[config.mk]
export PLATFORM = ihp-sg13g2
export DESIGN_NAME = enemy_sprite_ctrl_flat
export DESIGN_NICKNAME = d
export VERILOG_FILES = /design/src/rtl/enemy_pkg.sv /design/src/rtl/enemy_sprite_ctrl_if.sv /design/src/rtl/enemy_sprite_scan.sv /design/src/rtl/enemy_sprite_ctrl.sv /design/src/flat_wrapper.sv
export SDC_FILE = /design/constraint.sdc
export NUM_CORES = 1
export LEC_CHECK = 0
export ABC_CLOCK_PERIOD_IN_PS = 2400
export BUFFER_PORTS_ARGS = -buffer_cell sg13g2_buf_2
export CAP_MARGIN = 20
export CORE_MARGIN = 25
export CORE_UTILIZATION = 40
export DETAILED_ROUTE_END_ITERATION = 7
export GPL_ROUTABILITY_DRIVEN = 0
export SLEW_MARGIN = 30
export SYNTH_ARGS = -nofsm -noshare
export SYNTH_HDL_FRONTEND = slang
export SYNTH_HIERARCHICAL = 1
export SYNTH_SLANG_ARGS = --single-unit
[constraint.sdc]
create_clock -name clk -period 2.4 [get_ports clk]
set_input_delay 0 -clock clk [delete_from_list [all_inputs] [get_ports clk]]
set_output_delay 0 -clock clk [all_outputs]
set_load 0.005 [all_outputs]
[src/rtl/enemy_pkg.sv]
// Shared types and constants for the enemy sprite controller.
package enemy_pkg;

    typedef enum logic [2:0] {
        MOVE_R,
        MOVE_L,
        DESC_R,
        DESC_L,
        LANDED,
        DYING,
        DEAD
    } enemy_state_t;

    // Default transparent colour key (magenta).
    localparam logic [23:0] KEY_COLOR_DEFAULT = 24'hFF00FF;

    // Debug box pixels are all-ones; replicated to the colour width by users.
    localparam logic DEBUG_BOX_FILL = 1'b1;

    // States in which the sprite is drawn unconditionally and a hit is honoured.
    function automatic logic is_active_state(enemy_state_t s);
        return s inside {MOVE_R, MOVE_L, DESC_R, DESC_L, LANDED};
    endfunction

endpackage

[src/rtl/enemy_sprite_ctrl_if.sv]
// Raster, sprite-ROM and status signals of one enemy sprite controller.
interface enemy_sprite_ctrl_if #(
    parameter int unsigned ADDRESS    = 10,
    parameter int unsigned COLOR_BITS = 24,
    parameter int unsigned CNT_BITS   = 10
);
    logic                  frame_tick;
    logic [CNT_BITS-1:0]   hcount;
    logic [CNT_BITS-1:0]   vcount;
    logic                  active;
    logic                  hit;
    logic [ADDRESS-1:0]    rom_addr;
    logic [COLOR_BITS-1:0] rom_dout;
    logic [COLOR_BITS-1:0] pix_color;
    logic                  pix_valid;
    logic                  alive;
    logic                  landed;
    logic [CNT_BITS-1:0]   pos_x;
    logic [CNT_BITS-1:0]   pos_y;

    // Video timing / game logic / ROM side.
    modport master (
        output frame_tick, hcount, vcount, active, hit, rom_dout,
        input  rom_addr, pix_color, pix_valid, alive, landed, pos_x, pos_y
    );

    // Enemy controller side.
    modport slave (
        input  frame_tick, hcount, vcount, active, hit, rom_dout,
        output rom_addr, pix_color, pix_valid, alive, landed, pos_x, pos_y
    );
endinterface

[src/rtl/enemy_sprite_scan.sv]
// Two-stage sprite scan: box test and ROM address, then registered colour/valid.
// Optional macro ENEMY_DEBUG_BOX_EN draws the sprite box perimeter in white.
module enemy_sprite_scan
    import enemy_pkg::*;
#(
    parameter int unsigned ADDRESS    = 10,
    parameter int unsigned COLOR_BITS = 24,
    parameter int unsigned SPRITE_W   = 32,
    parameter int unsigned SPRITE_H   = 32,
    parameter int unsigned CNT_BITS   = 10,
    parameter logic [COLOR_BITS-1:0] KEY_COLOR = COLOR_BITS'(KEY_COLOR_DEFAULT)
) (
    input  logic                  clk,
    input  logic                  rst,
    input  logic [CNT_BITS-1:0]   hcount,
    input  logic [CNT_BITS-1:0]   vcount,
    input  logic                  active,
    input  logic [CNT_BITS-1:0]   pos_x,
    input  logic [CNT_BITS-1:0]   pos_y,
    input  logic                  visible,
`ifdef ENEMY_DEBUG_BOX_EN
    input  logic                  dead,
`endif
    input  logic [COLOR_BITS-1:0] rom_dout,
    output logic [ADDRESS-1:0]    rom_addr,
    output logic [COLOR_BITS-1:0] pix_color,
    output logic                  pix_valid
);

    typedef logic [CNT_BITS:0] wide_t;

    wide_t               h_w, v_w, x_lo, x_hi, y_lo, y_hi;
    logic                inbox, inbox_q;
    logic [CNT_BITS-1:0] dx, dy;
    logic [ADDRESS-1:0]  addr_next;

    // One extra bit so the right/bottom box edge never wraps near the counter limit.
    assign h_w  = {1'b0, hcount};
    assign v_w  = {1'b0, vcount};
    assign x_lo = {1'b0, pos_x};
    assign y_lo = {1'b0, pos_y};
    assign x_hi = x_lo + wide_t'(SPRITE_W - 1);
    assign y_hi = y_lo + wide_t'(SPRITE_H - 1);

    assign inbox = active && (h_w >= x_lo) && (h_w <= x_hi) && (v_w >= y_lo) && (v_w <= y_hi);

    // Only the low ADDRESS bits matter, so the product is formed at that width.
    assign dx        = hcount - pos_x;
    assign dy        = vcount - pos_y;
    assign addr_next = ADDRESS'(dy) * ADDRESS'(SPRITE_W) + ADDRESS'(dx);

    // Stage 1: capture ROM address for in-box pixels; qualify with blink/visibility.
    always_ff @(posedge clk or posedge rst) begin
        if (rst) begin
            rom_addr <= '0;
            inbox_q  <= 1'b0;
        end else begin
            if (inbox) begin
                rom_addr <= addr_next;
            end
            inbox_q <= inbox && visible;
        end
    end

`ifdef ENEMY_DEBUG_BOX_EN
    logic perim, perim_q;

    assign perim = inbox && !dead &&
                   ((h_w == x_lo) || (h_w == x_hi) || (v_w == y_lo) || (v_w == y_hi));

    // Stage 1 (debug): remember perimeter pixels alongside the address.
    always_ff @(posedge clk or posedge rst) begin
        if (rst) begin
            perim_q <= 1'b0;
        end else begin
            perim_q <= perim;
        end
    end

    // Stage 2: perimeter overrides ROM colour, key and blink.
    always_ff @(posedge clk or posedge rst) begin
        if (rst) begin
            pix_color <= '0;
            pix_valid <= 1'b0;
        end else begin
            pix_color <= perim_q ? {COLOR_BITS{DEBUG_BOX_FILL}} : rom_dout;
            pix_valid <= perim_q || (inbox_q && (rom_dout != KEY_COLOR));
        end
    end
`else
    // Stage 2: register ROM colour; keyed pixels are transparent.
    always_ff @(posedge clk or posedge rst) begin
        if (rst) begin
            pix_color <= '0;
            pix_valid <= 1'b0;
        end else begin
            pix_color <= rom_dout;
            pix_valid <= inbox_q && (rom_dout != KEY_COLOR);
        end
    end
`endif

endmodule

[src/rtl/enemy_sprite_ctrl.sv]
// One enemy: movement/death FSM stepped on frame ticks, plus the sprite scan pipeline.
// Optional macro ENEMY_DEBUG_BOX_EN enables the white box perimeter overlay.
module enemy_sprite_ctrl
    import enemy_pkg::*;
#(
    parameter int unsigned ADDRESS    = 10,
    parameter int unsigned COLOR_BITS = 24,
    parameter int unsigned SPRITE_W   = 32,
    parameter int unsigned SPRITE_H   = 32,
    parameter int unsigned CNT_BITS   = 10,
    parameter int unsigned SCREEN_W   = 640,
    parameter int unsigned FLOOR_Y    = 400,
    parameter int unsigned START_X    = 0,
    parameter int unsigned START_Y    = 40,
    parameter int unsigned STEP_X     = 2,
    parameter int unsigned STEP_Y     = 16,
    parameter int unsigned FRAME_DIV  = 2,
    parameter int unsigned DIE_FRAMES = 16,
    parameter logic [COLOR_BITS-1:0] KEY_COLOR = COLOR_BITS'(KEY_COLOR_DEFAULT)
) (
    input logic                clk,
    input logic                rst,
    enemy_sprite_ctrl_if.slave bus
);

    localparam int unsigned DIV_W = $clog2(FRAME_DIV + 1);
    localparam int unsigned DIE_W = $clog2(DIE_FRAMES + 1);
    localparam logic [DIV_W-1:0] DIV_LAST = DIV_W'(FRAME_DIV - 1);
    localparam logic [DIE_W-1:0] DIE_LAST = DIE_W'(DIE_FRAMES - 1);

    typedef logic [CNT_BITS:0] wide_t;

    enemy_state_t        state_q, state_d;
    logic [CNT_BITS-1:0] pos_x_q, pos_x_d, pos_y_q, pos_y_d;
    logic [DIV_W-1:0]    div_q, div_d;
    logic [DIE_W-1:0]    die_q, die_d;
    logic [CNT_BITS-1:0] y_down;
    logic                step, at_right, at_left, floor_hit, visible;

    assign y_down    = pos_y_q + CNT_BITS'(STEP_Y);
    assign at_right  = ({1'b0, pos_x_q} + wide_t'(SPRITE_W + STEP_X)) > wide_t'(SCREEN_W);
    assign at_left   = pos_x_q < CNT_BITS'(STEP_X);
    assign floor_hit = ({1'b0, y_down} + wide_t'(SPRITE_H)) >= wide_t'(FLOOR_Y);

    // State register; position only moves here on frame ticks, so no mid-frame tearing.
    always_ff @(posedge clk or posedge rst) begin
        if (rst) begin
            state_q <= MOVE_R;
            pos_x_q <= CNT_BITS'(START_X);
            pos_y_q <= CNT_BITS'(START_Y);
            div_q   <= '0;
            die_q   <= '0;
        end else begin
            state_q <= state_d;
            pos_x_q <= pos_x_d;
            pos_y_q <= pos_y_d;
            div_q   <= div_d;
            die_q   <= die_d;
        end
    end

    // Next state: a hit pre-empts any step on the same cycle.
    always_comb begin
        state_d = state_q;
        pos_x_d = pos_x_q;
        pos_y_d = pos_y_q;
        div_d   = div_q;
        die_d   = die_q;
        step    = 1'b0;
        if (bus.hit && is_active_state(state_q)) begin
            state_d = DYING;
            die_d   = '0;
        end else if (bus.frame_tick) begin
            unique case (state_q)
                MOVE_R, MOVE_L, DESC_R, DESC_L: begin
                    if (div_q == DIV_LAST) begin
                        div_d = '0;
                        step  = 1'b1;
                    end else begin
                        div_d = div_q + DIV_W'(1);
                    end
                end
                DYING: begin
                    if (die_q == DIE_LAST) begin
                        state_d = DEAD;
                    end else begin
                        die_d = die_q + DIE_W'(1);
                    end
                end
                default: ;
            endcase
            if (step) begin
                unique case (state_q)
                    MOVE_R: begin
                        if (at_right) state_d = DESC_R;
                        else          pos_x_d = pos_x_q + CNT_BITS'(STEP_X);
                    end
                    MOVE_L: begin
                        if (at_left) state_d = DESC_L;
                        else         pos_x_d = pos_x_q - CNT_BITS'(STEP_X);
                    end
                    DESC_R: begin
                        pos_y_d = y_down;
                        state_d = floor_hit ? LANDED : MOVE_L;
                    end
                    DESC_L: begin
                        pos_y_d = y_down;
                        state_d = floor_hit ? LANDED : MOVE_R;
                    end
                    default: ;
                endcase
            end
        end
    end

    // Blink while dying: drawn on even die counts only.
    assign visible    = is_active_state(state_q) || ((state_q == DYING) && !die_q[0]);
    assign bus.alive  = (state_q != DEAD);
    assign bus.landed = (state_q == LANDED);
    assign bus.pos_x  = pos_x_q;
    assign bus.pos_y  = pos_y_q;

    enemy_sprite_scan #(
        .ADDRESS    (ADDRESS),
        .COLOR_BITS (COLOR_BITS),
        .SPRITE_W   (SPRITE_W),
        .SPRITE_H   (SPRITE_H),
        .CNT_BITS   (CNT_BITS),
        .KEY_COLOR  (KEY_COLOR)
    ) u_scan (
        .clk       (clk),
        .rst       (rst),
        .hcount    (bus.hcount),
        .vcount    (bus.vcount),
        .active    (bus.active),
        .pos_x     (pos_x_q),
        .pos_y     (pos_y_q),
        .visible   (visible),
`ifdef ENEMY_DEBUG_BOX_EN
        .dead      (state_q == DEAD),
`endif
        .rom_dout  (bus.rom_dout),
        .rom_addr  (bus.rom_addr),
        .pix_color (bus.pix_color),
        .pix_valid (bus.pix_valid)
    );

endmodule

[src/flat_wrapper.sv]
// flat-port wrapper written by rule: the top's interface ports become plain ports
module enemy_sprite_ctrl_flat import enemy_pkg::*;
#(
    parameter int unsigned ADDRESS    = 10,
    parameter int unsigned COLOR_BITS = 24,
    parameter int unsigned SPRITE_W   = 32,
    parameter int unsigned SPRITE_H   = 32,
    parameter int unsigned CNT_BITS   = 10,
    parameter int unsigned SCREEN_W   = 640,
    parameter int unsigned FLOOR_Y    = 400,
    parameter int unsigned START_X    = 0,
    parameter int unsigned START_Y    = 40,
    parameter int unsigned STEP_X     = 2,
    parameter int unsigned STEP_Y     = 16,
    parameter int unsigned FRAME_DIV  = 2,
    parameter int unsigned DIE_FRAMES = 16,
    parameter logic [COLOR_BITS-1:0] KEY_COLOR = COLOR_BITS'(KEY_COLOR_DEFAULT)
)
  (clk, rst, bus_frame_tick, bus_hcount, bus_vcount, bus_active, bus_hit, bus_rom_dout, bus_rom_addr, bus_pix_color, bus_pix_valid, bus_alive, bus_landed, bus_pos_x, bus_pos_y);
  enemy_sprite_ctrl_if #(.ADDRESS(ADDRESS), .COLOR_BITS(COLOR_BITS), .CNT_BITS(CNT_BITS)) bus_i ();
  input logic clk;
  input logic rst;
  input wire logic [$bits(bus_i.frame_tick)-1:0] bus_frame_tick;
  input wire logic [$bits(bus_i.hcount)-1:0] bus_hcount;
  input wire logic [$bits(bus_i.vcount)-1:0] bus_vcount;
  input wire logic [$bits(bus_i.active)-1:0] bus_active;
  input wire logic [$bits(bus_i.hit)-1:0] bus_hit;
  input wire logic [$bits(bus_i.rom_dout)-1:0] bus_rom_dout;
  output wire logic [$bits(bus_i.rom_addr)-1:0] bus_rom_addr;
  output wire logic [$bits(bus_i.pix_color)-1:0] bus_pix_color;
  output wire logic [$bits(bus_i.pix_valid)-1:0] bus_pix_valid;
  output wire logic [$bits(bus_i.alive)-1:0] bus_alive;
  output wire logic [$bits(bus_i.landed)-1:0] bus_landed;
  output wire logic [$bits(bus_i.pos_x)-1:0] bus_pos_x;
  output wire logic [$bits(bus_i.pos_y)-1:0] bus_pos_y;
  assign bus_i.frame_tick = bus_frame_tick;
  assign bus_i.hcount = bus_hcount;
  assign bus_i.vcount = bus_vcount;
  assign bus_i.active = bus_active;
  assign bus_i.hit = bus_hit;
  assign bus_i.rom_dout = bus_rom_dout;
  assign bus_rom_addr = bus_i.rom_addr;
  assign bus_pix_color = bus_i.pix_color;
  assign bus_pix_valid = bus_i.pix_valid;
  assign bus_alive = bus_i.alive;
  assign bus_landed = bus_i.landed;
  assign bus_pos_x = bus_i.pos_x;
  assign bus_pos_y = bus_i.pos_y;
  enemy_sprite_ctrl #(.ADDRESS(ADDRESS), .COLOR_BITS(COLOR_BITS), .SPRITE_W(SPRITE_W), .SPRITE_H(SPRITE_H), .CNT_BITS(CNT_BITS), .SCREEN_W(SCREEN_W), .FLOOR_Y(FLOOR_Y), .START_X(START_X), .START_Y(START_Y), .STEP_X(STEP_X), .STEP_Y(STEP_Y), .FRAME_DIV(FRAME_DIV), .DIE_FRAMES(DIE_FRAMES), .KEY_COLOR(KEY_COLOR)) u_core (.clk(clk), .rst(rst), .bus(bus_i));
endmodule
==> out/metrics.cfg, run 1 <==
[floorplanning]
rows = 36
taps = 0
die_x_um = 189
initial_utilization_pct = 41.2
ioPinCount = 106
coreArea_um2 = 18900
die_y_um = 189
dieArea_um2 = 35900

[finish]
fin_util_pct = 52.3
stdcell_count = 697
final_net_count = 745
drive_above_1_share_pct = 17.6
antenna_cells = 0
syn_to_final_growth_pct = 26.9
final_area_um2 = 9880

[timing]
finalSetupTns_ns = 0
drv_slew = 0
drv_fanout = 1
holdWs_ns = 0.0204
rsz0062_at_grt = no
finClkSkew_ns = 0.0113
hold_viol_final = 0
fin_crit_sh_pct = 92.8
fmax_mhz = 449
setup_viol = 0
final.min_clock_period_ns = 2.23
max_slew_margin_pct = 85.4
worstMarginPinSlew_ns = 0.366

[grt]
grt_pass1_vias = 4329
grt_pass1_wl_um = 28300
gr-usage-all-layers_pct = 6.79
grt_max_degree = 17
antenna_found_initial = 0
overflow = 0

[run_status]
violations = fanout limit
status = finished, violations left

[setup_path]
reg2reg_slack_ns = 0.17
critPathRequiredTime_ns = 2.57
crit_path_start_kind = flop
r2r_cells = 10
path_class = flop to flop
worst_setup_path_endpoint = u_core/u_scan/rom_addr[4]
path_max_fanout = 8
startpoint = u_core/bus.pos_x[3]
crit_path_end_kind = flop
cp.arrival_ns = 2.40
r2r_start = u_core/bus.pos_x[3]
r2r_end = u_core/u_scan/rom_addr[4]

[synthesis]
synth_most_common_cell = dfrbpq_1
synth_common_cells = dfrbpq_1 (61), nor2_1 (42), o21ai_1 (37), xnor2_1 (36), nand2_1 (35)
synth_top_area_cell = dfrbpq_1
ys_warn_count = 5
ys_ff_latch = 61
synth_area_leaders = dfrbpq_1 (38%), xnor2_1 (6.7%), o21ai_1 (4.3%), nor2_1 (3.9%), nor2b_1 (3.7%)
synth_seq_area_share_pct = 38.4
syn-instance-count = 536
synth_ff_type = dfrbpq_1
syn-cell-area_um2 = 7780
syn_avg_cell_area_um2 = 14.5
synth.distinct_cells = 35
synth_top_area_share_pct = 38.4

[flow_run]
drv_cap = 0

[power_and_ir_drop]
p_leak_uw = 0.630
powerDensity_nw_per_um2 = 328
ir_worst_vdd_v = 0.00338

[routing]
drt_iter0_drc = 238
drt-total-wl_um = 18000
dr.pass1.iters = 4
vias = 4220
post-route-drc-count = 0
antenna_left = 0
routed_via_density = 6.05
wire_per_inst_um = 25.8

[worst_hold_path]
hold_path_class = input port to async pin

[clock_tree]
cts_sinks = 61
cts_buffer_depth = 2
clk_latency_ns = 0.29
h-tree-depth = 4
numCtsBuffers = 17
clk_pin_slew_ns = 0.03
root_buffer = buf_8
cts_tree = done

[place]
dp.cells = 647
port_buffers = 100
dp_hpwl_um = 14200
dpl-instance-area_um2 = 8650

worst min-delay path by stage:
stage,to,slack (ns),cells past startpoint
final,u_core/u_scan/pix_color[3],0.02,2
after global routing,u_core/u_scan/rom_addr[0],0.01,3
after CTS,u_core/u_scan/inbox_q,0.007,2
after detailed placement,u_core/u_scan/pix_color[12],0.1,1
after global placement,u_core/u_scan/pix_color[12],0.1,1
after floorplan,u_core/u_scan/pix_color[0],0.03,0
where the power goes:
part	internal (uW)	total, uW	switching [uW]
clock	998	1360	366
combinational	180	396	215
sequential	1440	1480	37.5
total	2620	3240	619
final cells by class:
type                    instances  area (um^2)
fillers                      1077         9000
flip-flops and latches         61         2990
repair buffers                163         1610
tie cells                      10         72.6
clock buffers                  17          749
clock inverters                 3         16.3
inverters                      32          174
multi-input cells             411         4270
cells by family (layout without fill, tap and decap cells):
group	count (synthesis)	in the layout	synth area share, %
compound gates	91	91	12.1
flops	61	61	38.4
xor+xnor	46	46	8.58
other cells	2	10	0.186
simple gates	262	262	31.3
mux	12	12	2.80
buf+inv	62	215	6.62
per-stage QoR:
| step | setup WS, ns | total power, uW |
|---|---|---|
| after floorplan | 0.492 | 1730 |
| after global placement | 0.286 | 1840 |
| after detailed placement | 0.187 | 1850 |
| after CTS | 0.193 | 3250 |
| after global routing | 0.0214 | 3350 |
| final | 0.173 | 3240 |
repair_timing:
item,4_1_cts,5_1_grt
endpoints found under the setup margin,0,3
setup buffers,0,3
hold endpoints to repair,30,0
resized for setup,0,0
hold buffers,27,0
layout by cell type (no fill, tap or decap), drive strengths merged, types with 6 or more instances in the layout:
cell	Yosys	final
o21ai	37	37
inv	32	35
nor2b	32	32
nand2	36	36
and2	16	16
nand2b	25	25
a21oi	29	29
nor2	42	42
a221oi	18	18
and3	13	13
nand3	20	20
nor3	19	19
and4	6	6
tielo	1	8
mux2	12	12
nor4	12	12
dfrbpq	61	61
or2	15	15
xor2	10	10
xnor2	36	36
dlygate4sd3	0	27
buf	30	153
nand4	19	19
sequential cells by signal, indices dropped and copies added (netlist names):
| name | flops |
|---|---|
| u_core/u_scan/pix_valid | 1 |
| u_core/u_scan/inbox_q | 1 |
| u_core/div_q | 2 |
| u_core/bus.pos_y | 6 |
| u_core/die_q | 5 |
| u_core/state_q | 3 |
| u_core/u_scan/rom_addr | 10 |
| u_core/u_scan/pix_color | 24 |
| u_core/bus.pos_x | 9 |
metal layers:
layer / global-route usage (%) / wire length [um]
Metal3: 10.2 / 7550
Metal4: 0.0123 / 330
Metal5: 0 / 0
Metal2: 17.8 / 10100
critical path: stages (launching register included):
cell      delay (ns)
dfrbpq_1        0.24
or4_1           0.24
o21ai_1         0.28
nor2_1          0.15
a221oi_1        0.20
nor3_1          0.11
and4_1          0.11
o21ai_1         0.19
nand2b_1        0.15
buf_1           0.22
mux2_1          0.21
No activity file was read; power rests on OpenSTA's default activity.
==> inputs of run 2 (changes only) <==
--- a/config.mk
+++ b/config.mk
@@ -15,5 +15,4 @@
 export SLEW_MARGIN = 30
 export SYNTH_ARGS = -nofsm -noshare
 export SYNTH_HDL_FRONTEND = slang
-export SYNTH_HIERARCHICAL = 1
 export SYNTH_SLANG_ARGS = --single-unit
==> run 2 against run 1 <==
The flow still finishes with violations (fanout limit). Power is 14% lower. Sequential cell count unchanged. Largest power group unchanged. Final area decreased by 17%. Sequential share of layout area increased by 6.4 points. Global-route usage fell by 0.37 points. Wire length shrank 18%. First-iteration DRC count shrank 26%. Count of clock-buffer cells in the layout unchanged. Largest cell class unchanged.
==> out/metrics.cfg, run 2 <==
[run_status]
status = finished, violations left
violations = fanout limit

[routing]
routed_via_density = 5.78
antenna_left = 0
post-route-drc-count = 0
drt-total-wl_um = 14700
drt_iter0_drc = 176
dr.pass1.iters = 4
vias = 3156
wire_per_inst_um = 27.0

[setup_path]
r2r_cells = 9
crit_path_end_kind = flop
critPathRequiredTime_ns = 2.61
crit_path_start_kind = flop
path_max_fanout = 8
path_class = flop to flop
cp.arrival_ns = 2.16

[synthesis]
syn_avg_cell_area_um2 = 16.3
ys_ff_latch = 61
synth_seq_area_share_pct = 47.0
syn-cell-area_um2 = 6350
synth-simple-area-share_pct = 23.1
synth_top_area_cell = dfrbpq_1
synth_common_cells = dfrbpq_1 (61), xnor2_1 (34), nor2_1 (31), a21oi_1 (26)
synth.distinct_cells = 36
synth_most_common_cell = dfrbpq_1
syn-instance-count = 389
synth_comb_area_leader = simple AND/OR/NAND/NOR gates
synth_xor_area_share_pct = 10.7
synth_ff_type = dfrbpq_1
synth-compound-area-share_pct = 10.7
synth_top_area_share_pct = 47.0
synth_area_leaders = dfrbpq_1 (47%), xnor2_1 (7.8%), a21oi_1 (3.7%), o21ai_1 (3.6%), nor2_1 (3.5%)
muxShareOfSynthArea_pct = 3.43
ys_warn_count = 1

[clock_tree]
cts_tree = done
cts_sinks = 61
h-tree-depth = 4
root_buffer = buf_4
cts_resized = 0
clk_pin_slew_ns = 0.03
clk_latency_ns = 0.33
cts_buffer_depth = 2
numCtsBuffers = 17

[grt]
antenna_found_initial = 0
grt_pass1_vias = 3373
overflow = 0
grt_pass1_wl_um = 22700
gr-usage-all-layers_pct = 6.41
grt.busiest_layer = Metal2
use_metal3_pct = 10.6
use_metal4_pct = 0
grt_max_degree = 17
use_metal2_pct = 15.6

[place]
dp.cells = 496
dp_hpwl_um = 11200
dpl-instance-area_um2 = 7250
port_buffers = 100

[worst_hold_path]
hold_depth = 4
hold_path_class = input port to flop

[timing]
finClkSkew_ns = 0.00823
max_slew_margin_pct = 89.1
worstMarginPinSlew_ns = 0.273
drv_fanout = 1
setup_viol = 0
hold_viol_final = 0
rsz0062_at_grt = no
final.min_clock_period_ns = 1.96
fmax_mhz = 511
fin_crit_sh_pct = 81.5
finalSetupTns_ns = 0
drv_slew = 0

[power_and_ir_drop]
ir_worst_vdd_v = 0.00934
p_leak_uw = 0.491
powerDensity_nw_per_um2 = 341

[finish]
final_area_um2 = 8150
final_common_cell = buf_2
stdcell_count = 546
antenna_cells = 0
final_cell_mix = buf_2 (100), dfrbpq_1 (61), xnor2_1 (34)
final_net_count = 594
drive_above_1_share_pct = 22.9
largest_reg_flops = 24
syn_to_final_growth_pct = 28.3
regMostFlops = u_core.u_scan.pix_color

[floorplanning]
dieArea_um2 = 31000
rows = 32
taps = 0
die_x_um = 176
ioPinCount = 106
coreArea_um2 = 15200
die_y_um = 176
initial_utilization_pct = 41.9

[flow_run]
drv_cap = 0

-- run 2: cell count changes in the layout (fill, tap and decap cells not counted), moves of 11 or more --
cell     previous run  this run
o21ai_1            37        25
nor2_1             42        31
buf_8               1        16
buf_1              35        21
buf_16             16         0
and3_1             13         1
nor2b_1            32        12
-- run 2: what timing repair did --
item / 4_1_cts / 5_1_grt
endpoints found under the hold margin: 38 / 0
hold buffers: 30 / 0
endpoints found under the setup margin: 0 / 0
setup buffers: 0 / 0
-- run 2: kinds of logic (layout without fill, tap and decap cells) --
| kind of cell | Yosys count | count (layout) |
|---|---|---|
| flops | 61 | 61 |
| buf+inv | 39 | 193 |
| xor+xnor | 47 | 47 |
| simple gates | 161 | 161 |
| mux | 12 | 12 |
| compound gates | 67 | 67 |
| other cells | 2 | 5 |
-- run 2: power breakdown --
group | total [uW] | internal (uW) | switching, uW
registers | 1570 | 1520 | 54.5
logic | 409 | 222 | 187
clock network | 796 | 504 | 292
-- run 2: path summary, 6_finish.rpt --
path,slack (ns),endpoint,startpoint
setup / recovery,0.44,u_core.u_scan.rom_addr[3],u_core.bus.pos_x[1]
hold / removal,0.009,u_core.u_scan.rom_addr[8],bus_active
setup reg to reg,0.44,u_core.u_scan.rom_addr[3],u_core.bus.pos_x[1]
hold reg to reg,0.26,u_core.u_scan.pix_valid,u_core.u_scan.inbox_q
max in group asynchronous,1.50,u_core.bus.pos_y[9],rst
min in group asynchronous,0.37,u_core.u_scan.pix_color[6],rst
-- run 2: routing by layer --
metal / vias to the layer above / routed length [um]
Metal5: - / 0
Metal4: 0 / 123
Metal3: 31 / 6860
Metal2: 1442 / 7760
Metal1: 1683 / -
-- run 2: cell type report --
cell class              count  area, um^2
fillers                   849        7000
multi-input cells         287        3050
flip-flops and latches     61        2990
repair buffers            151        1550
clock buffers              17         392
inverters                  22         120
tie cells                   5        36.3
clock inverters             3        16.3
-- run 2: critical path: stages (launching register included) --
cell	delay, ns
dfrbpq_1	0.26
nand2b_2	0.08
a221oi_1	0.11
o21ai_1	0.25
nand3_1	0.19
a21oi_1	0.13
nor3_1	0.07
nor4_2	0.27
buf_1	0.28
mux2_1	0.21
-- run 2: through the flow --
step / worst slack (ns) / hold slack (ns) / utilization [%] / power (uW)
finish: 0.444 / 0.00949 / 53.8 / 2780
detailed placement: 0.425 / 0.0982 / 47.9 / 1950
global route: 0.232 / 0.00995 / 53.8 / 2890
CTS: 0.417 / 0.00632 / 53.8 / 2790
global placement: 0.502 / 0.0976 / 47.9 / 1940
floorplan: 0.898 / 0.0322 / - / 1780
==> inputs of run 3 (changes only) <==
--- a/config.mk
+++ b/config.mk
@@ -5,7 +5,8 @@
 export SDC_FILE = /design/constraint.sdc
 export NUM_CORES = 1
 export LEC_CHECK = 0
-export ABC_CLOCK_PERIOD_IN_PS = 2400
+export ABC_AREA = 1
+export ABC_CLOCK_PERIOD_IN_PS = 1800
 export BUFFER_PORTS_ARGS = -buffer_cell sg13g2_buf_2
 export CAP_MARGIN = 20
 export CORE_MARGIN = 25
==> constraint.sdc (replaced) <==
create_clock -name clk -period 1.8 [get_ports clk]
set_input_delay 0 -clock clk [delete_from_list [all_inputs] [get_ports clk]]
set_output_delay 0 -clock clk [all_outputs]
set_load 0.005 [all_outputs]
==> run 3 against run 2 <==
The flow still finishes with violations (fanout limit). Core utilization shrank 1.4 points. Count of clock-buffer cells in the layout is the same. Via count grew 3.4%. Sequential power grew 38%. Final area grew 0.85%. Non-clock buffer count shrank 2. Setup slack lost 0.24 ns. Critical path depth grew 8. Sequential cell count is the same. Clock power grew 33%. Area after synthesis grew 0.31%. Critical endpoint is now u_core.u_scan.rom_addr[5]. Largest cell class is now flip-flops and latches. Highest routed layer unchanged.
==> out/metrics.cfg, run 3 <==
[run_status]
status = finished, violations left
violations = fanout limit

[synthesis]
syn_avg_cell_area_um2 = 14.6
syn-instance-count = 435
synth_top_area_share_pct = 46.9
ys_ff_latch = 61
ys_warn_count = 1
synth_seq_area_share_pct = 46.9
synth_most_common_cell = nand2_1
synth_top_area_cell = dfrbpq_1
synth_area_leaders = dfrbpq_1 (47%), xnor2_1 (8.2%), nand2_1 (7.6%), inv_1 (5.3%), nor2_1 (4.8%)
syn-cell-area_um2 = 6370
synth.distinct_cells = 30
synth_ff_type = dfrbpq_1
synth_common_cells = nand2_1 (67), inv_1 (62), dfrbpq_1 (61), nor2_1 (42), xnor2_1 (36)

[routing]
wire_per_inst_um = 24.6
drt_iter0_drc = 177
antenna_left = 0
routed_via_density = 5.47
vias = 3263
dr.pass1.iters = 4
drt-total-wl_um = 14700
post-route-drc-count = 0

[floorplanning]
dieArea_um2 = 31100
ioPinCount = 106
initial_utilization_pct = 40.6
rows = 33
die_x_um = 176
taps = 0
die_y_um = 176
coreArea_um2 = 15700

[setup_path]
critPathRequiredTime_ns = 2.01
crit_path_top_delay_cell = dfrbpq_2
path_class = flop to flop
cp_common_cell = nand2_2
cp.arrival_ns = 1.80
max_stage_delay_ns = 0.23
crit_path_cell_trace = nor2_2 > nand3_1 > buf_4 > nand2_2 > nor2_1 > inv_1 > nor2_1 > inv_1 > nor2_1 > inv_1 > a22oi_1 > nand2_2 > nand2_2 > nand2_2 > buf_2 > nand2_2 > nand2_2
crit_path_start_kind = flop
r2r_cells = 17
r2r_end = u_core.u_scan.rom_addr[5]
reg2reg_slack_ns = 0.21
r2r_start = u_core.bus.pos_x[2]
path_max_fanout = 8
crit_path_end_kind = flop

[clock_tree]
clk_latency_ns = 0.33
numCtsBuffers = 17
h-tree-depth = 4
clk_pin_slew_ns = 0.03
root_buffer = buf_4
cts_sinks = 61
cts_tree = done
cts_buffer_depth = 2

[timing]
drv_fanout = 1
hold_viol_final = 0
drv_slew = 0
setup_viol = 0
finalSetupTns_ns = 0
max_slew_margin_pct = 84.6
fin_crit_sh_pct = 88.5
final.min_clock_period_ns = 1.59
rsz0062_at_grt = no
worstMarginPinSlew_ns = 0.386
fmax_mhz = 628
finClkSkew_ns = 0.00734

[grt]
overflow = 0
grt_pass1_wl_um = 22800
antenna_found_initial = 0
grt_max_degree = 17
gr-usage-all-layers_pct = 6.49
grt_pass1_vias = 3463

[finish]
largest_reg_flops = 24
antenna_cells = 0
fill_cells = 917
final_cell_mix = buf_2 (104), nand2_1 (66), inv_1 (65)
fin_util_pct = 52.4
syn_to_final_growth_pct = 29.0
drive_above_1_share_pct = 27.1
regMostFlops = u_core.u_scan.pix_color
final_common_cell = buf_2
stdcell_count = 597
final_net_count = 645

[power_and_ir_drop]
powerDensity_nw_per_um2 = 470
p_leak_uw = 0.518
ir_worst_vdd_v = 0.0104

[place]
dp.cells = 548
dp_hpwl_um = 11500
port_buffers = 100

[worst_hold_path]
hold_path_class = input port to async pin

[flow_run]
drv_cap = 0

-- run 3: changes by cell type after synthesis, sizes merged, moves of 6 or more --
cell    delta
a221oi     -9
mux2      -12
nand2b    -13
inv       +43
nand2     +64
a22oi      +6
and2      -10
nor2b     -10
nand3      +6
buf        -7
a21oi      -7
nor2      +13
or2        -7
-- run 3: layout make-up --
class                           count  area [um^2]  share of cell area, %
Sequential cell                    61         2990                   36.4
Tie cell                            5         36.3                  0.442
Timing Repair Buffer              149         1530                   18.6
Multi-Input combinational cell    297         2890                   35.2
Clock inverter                      3         16.3                  0.199
Inverter                           65          359                   4.37
Clock buffer                       17          392                   4.77
-- run 3: metal layers --
layer	part of all wire, %	vias up	wire [um]	track usage [%]
Metal1	-	1754	-	-
Metal2	53	1476	7820	16.0
Metal3	46	33	6740	10.5
Metal4	0.93	0	136	0
Metal5	0	-	0	0
-- run 3: cells by family after synthesis --
group	share of synthesized area (%)
AND/OR/NAND/NOR	26.4
buffers and inverters	7.55
flip-flops	46.9
AO/OA/AOI/OAI	8.22
XOR/XNOR	10.7
other	0.228
-- run 3: stage by stage --
step                hold WS, ns  power, uW  area [um^2]  worst slack [ns]
floorplan                0.0322       2530         6390             0.361
global placement         0.0979       2770         7330             0.165
detailed placement       0.0986       2780         7330             0.131
CTS                      0.0164       3890         8180            0.0987
global route             0.0222       4040         8220            0.0251
finish                   0.0310       3860         8220             0.207
-- run 3: worst max-delay path, delay by kind of cell, from the launching register on --
family	cells	cell delay, ns
AND/OR/NAND/NOR	11	0.78
buffers and inverters	5	0.37
flip-flops	1	0.23
AO/OA/AOI/OAI	1	0.10
-- run 3: what timing repair did --
item                       in CTS  in global routing
setup endpoints to repair       0                  9
hold buffers                   27                  0
hold endpoints to repair       31                  0
setup buffers                   0                  2
resized for setup               0                  7
-- run 3: how the worst max path moves through the flow --
stage	slack, ns	to	from
after global placement	0.16	u_core.u_scan.rom_addr[7]	u_core.bus.pos_x[2]
final	0.21	u_core.u_scan.rom_addr[5]	u_core.bus.pos_x[2]
after CTS	0.1	u_core.u_scan.rom_addr[4]	u_core.bus.pos_x[2]
after detailed placement	0.13	u_core.u_scan.rom_addr[4]	u_core.bus.pos_x[2]
after floorplan	0.36	u_core.u_scan.rom_addr[0]	u_core.bus.pos_x[2]
after global routing	0.03	u_core.u_scan.rom_addr[0]	u_core.bus.pos_y[4]
-- run 3: where the power goes --
group	internal (uW)	switching [uW]	total [uW]
Sequential	2060	97.5	2160
Clock	672	385	1060
Combinational	313	330	643
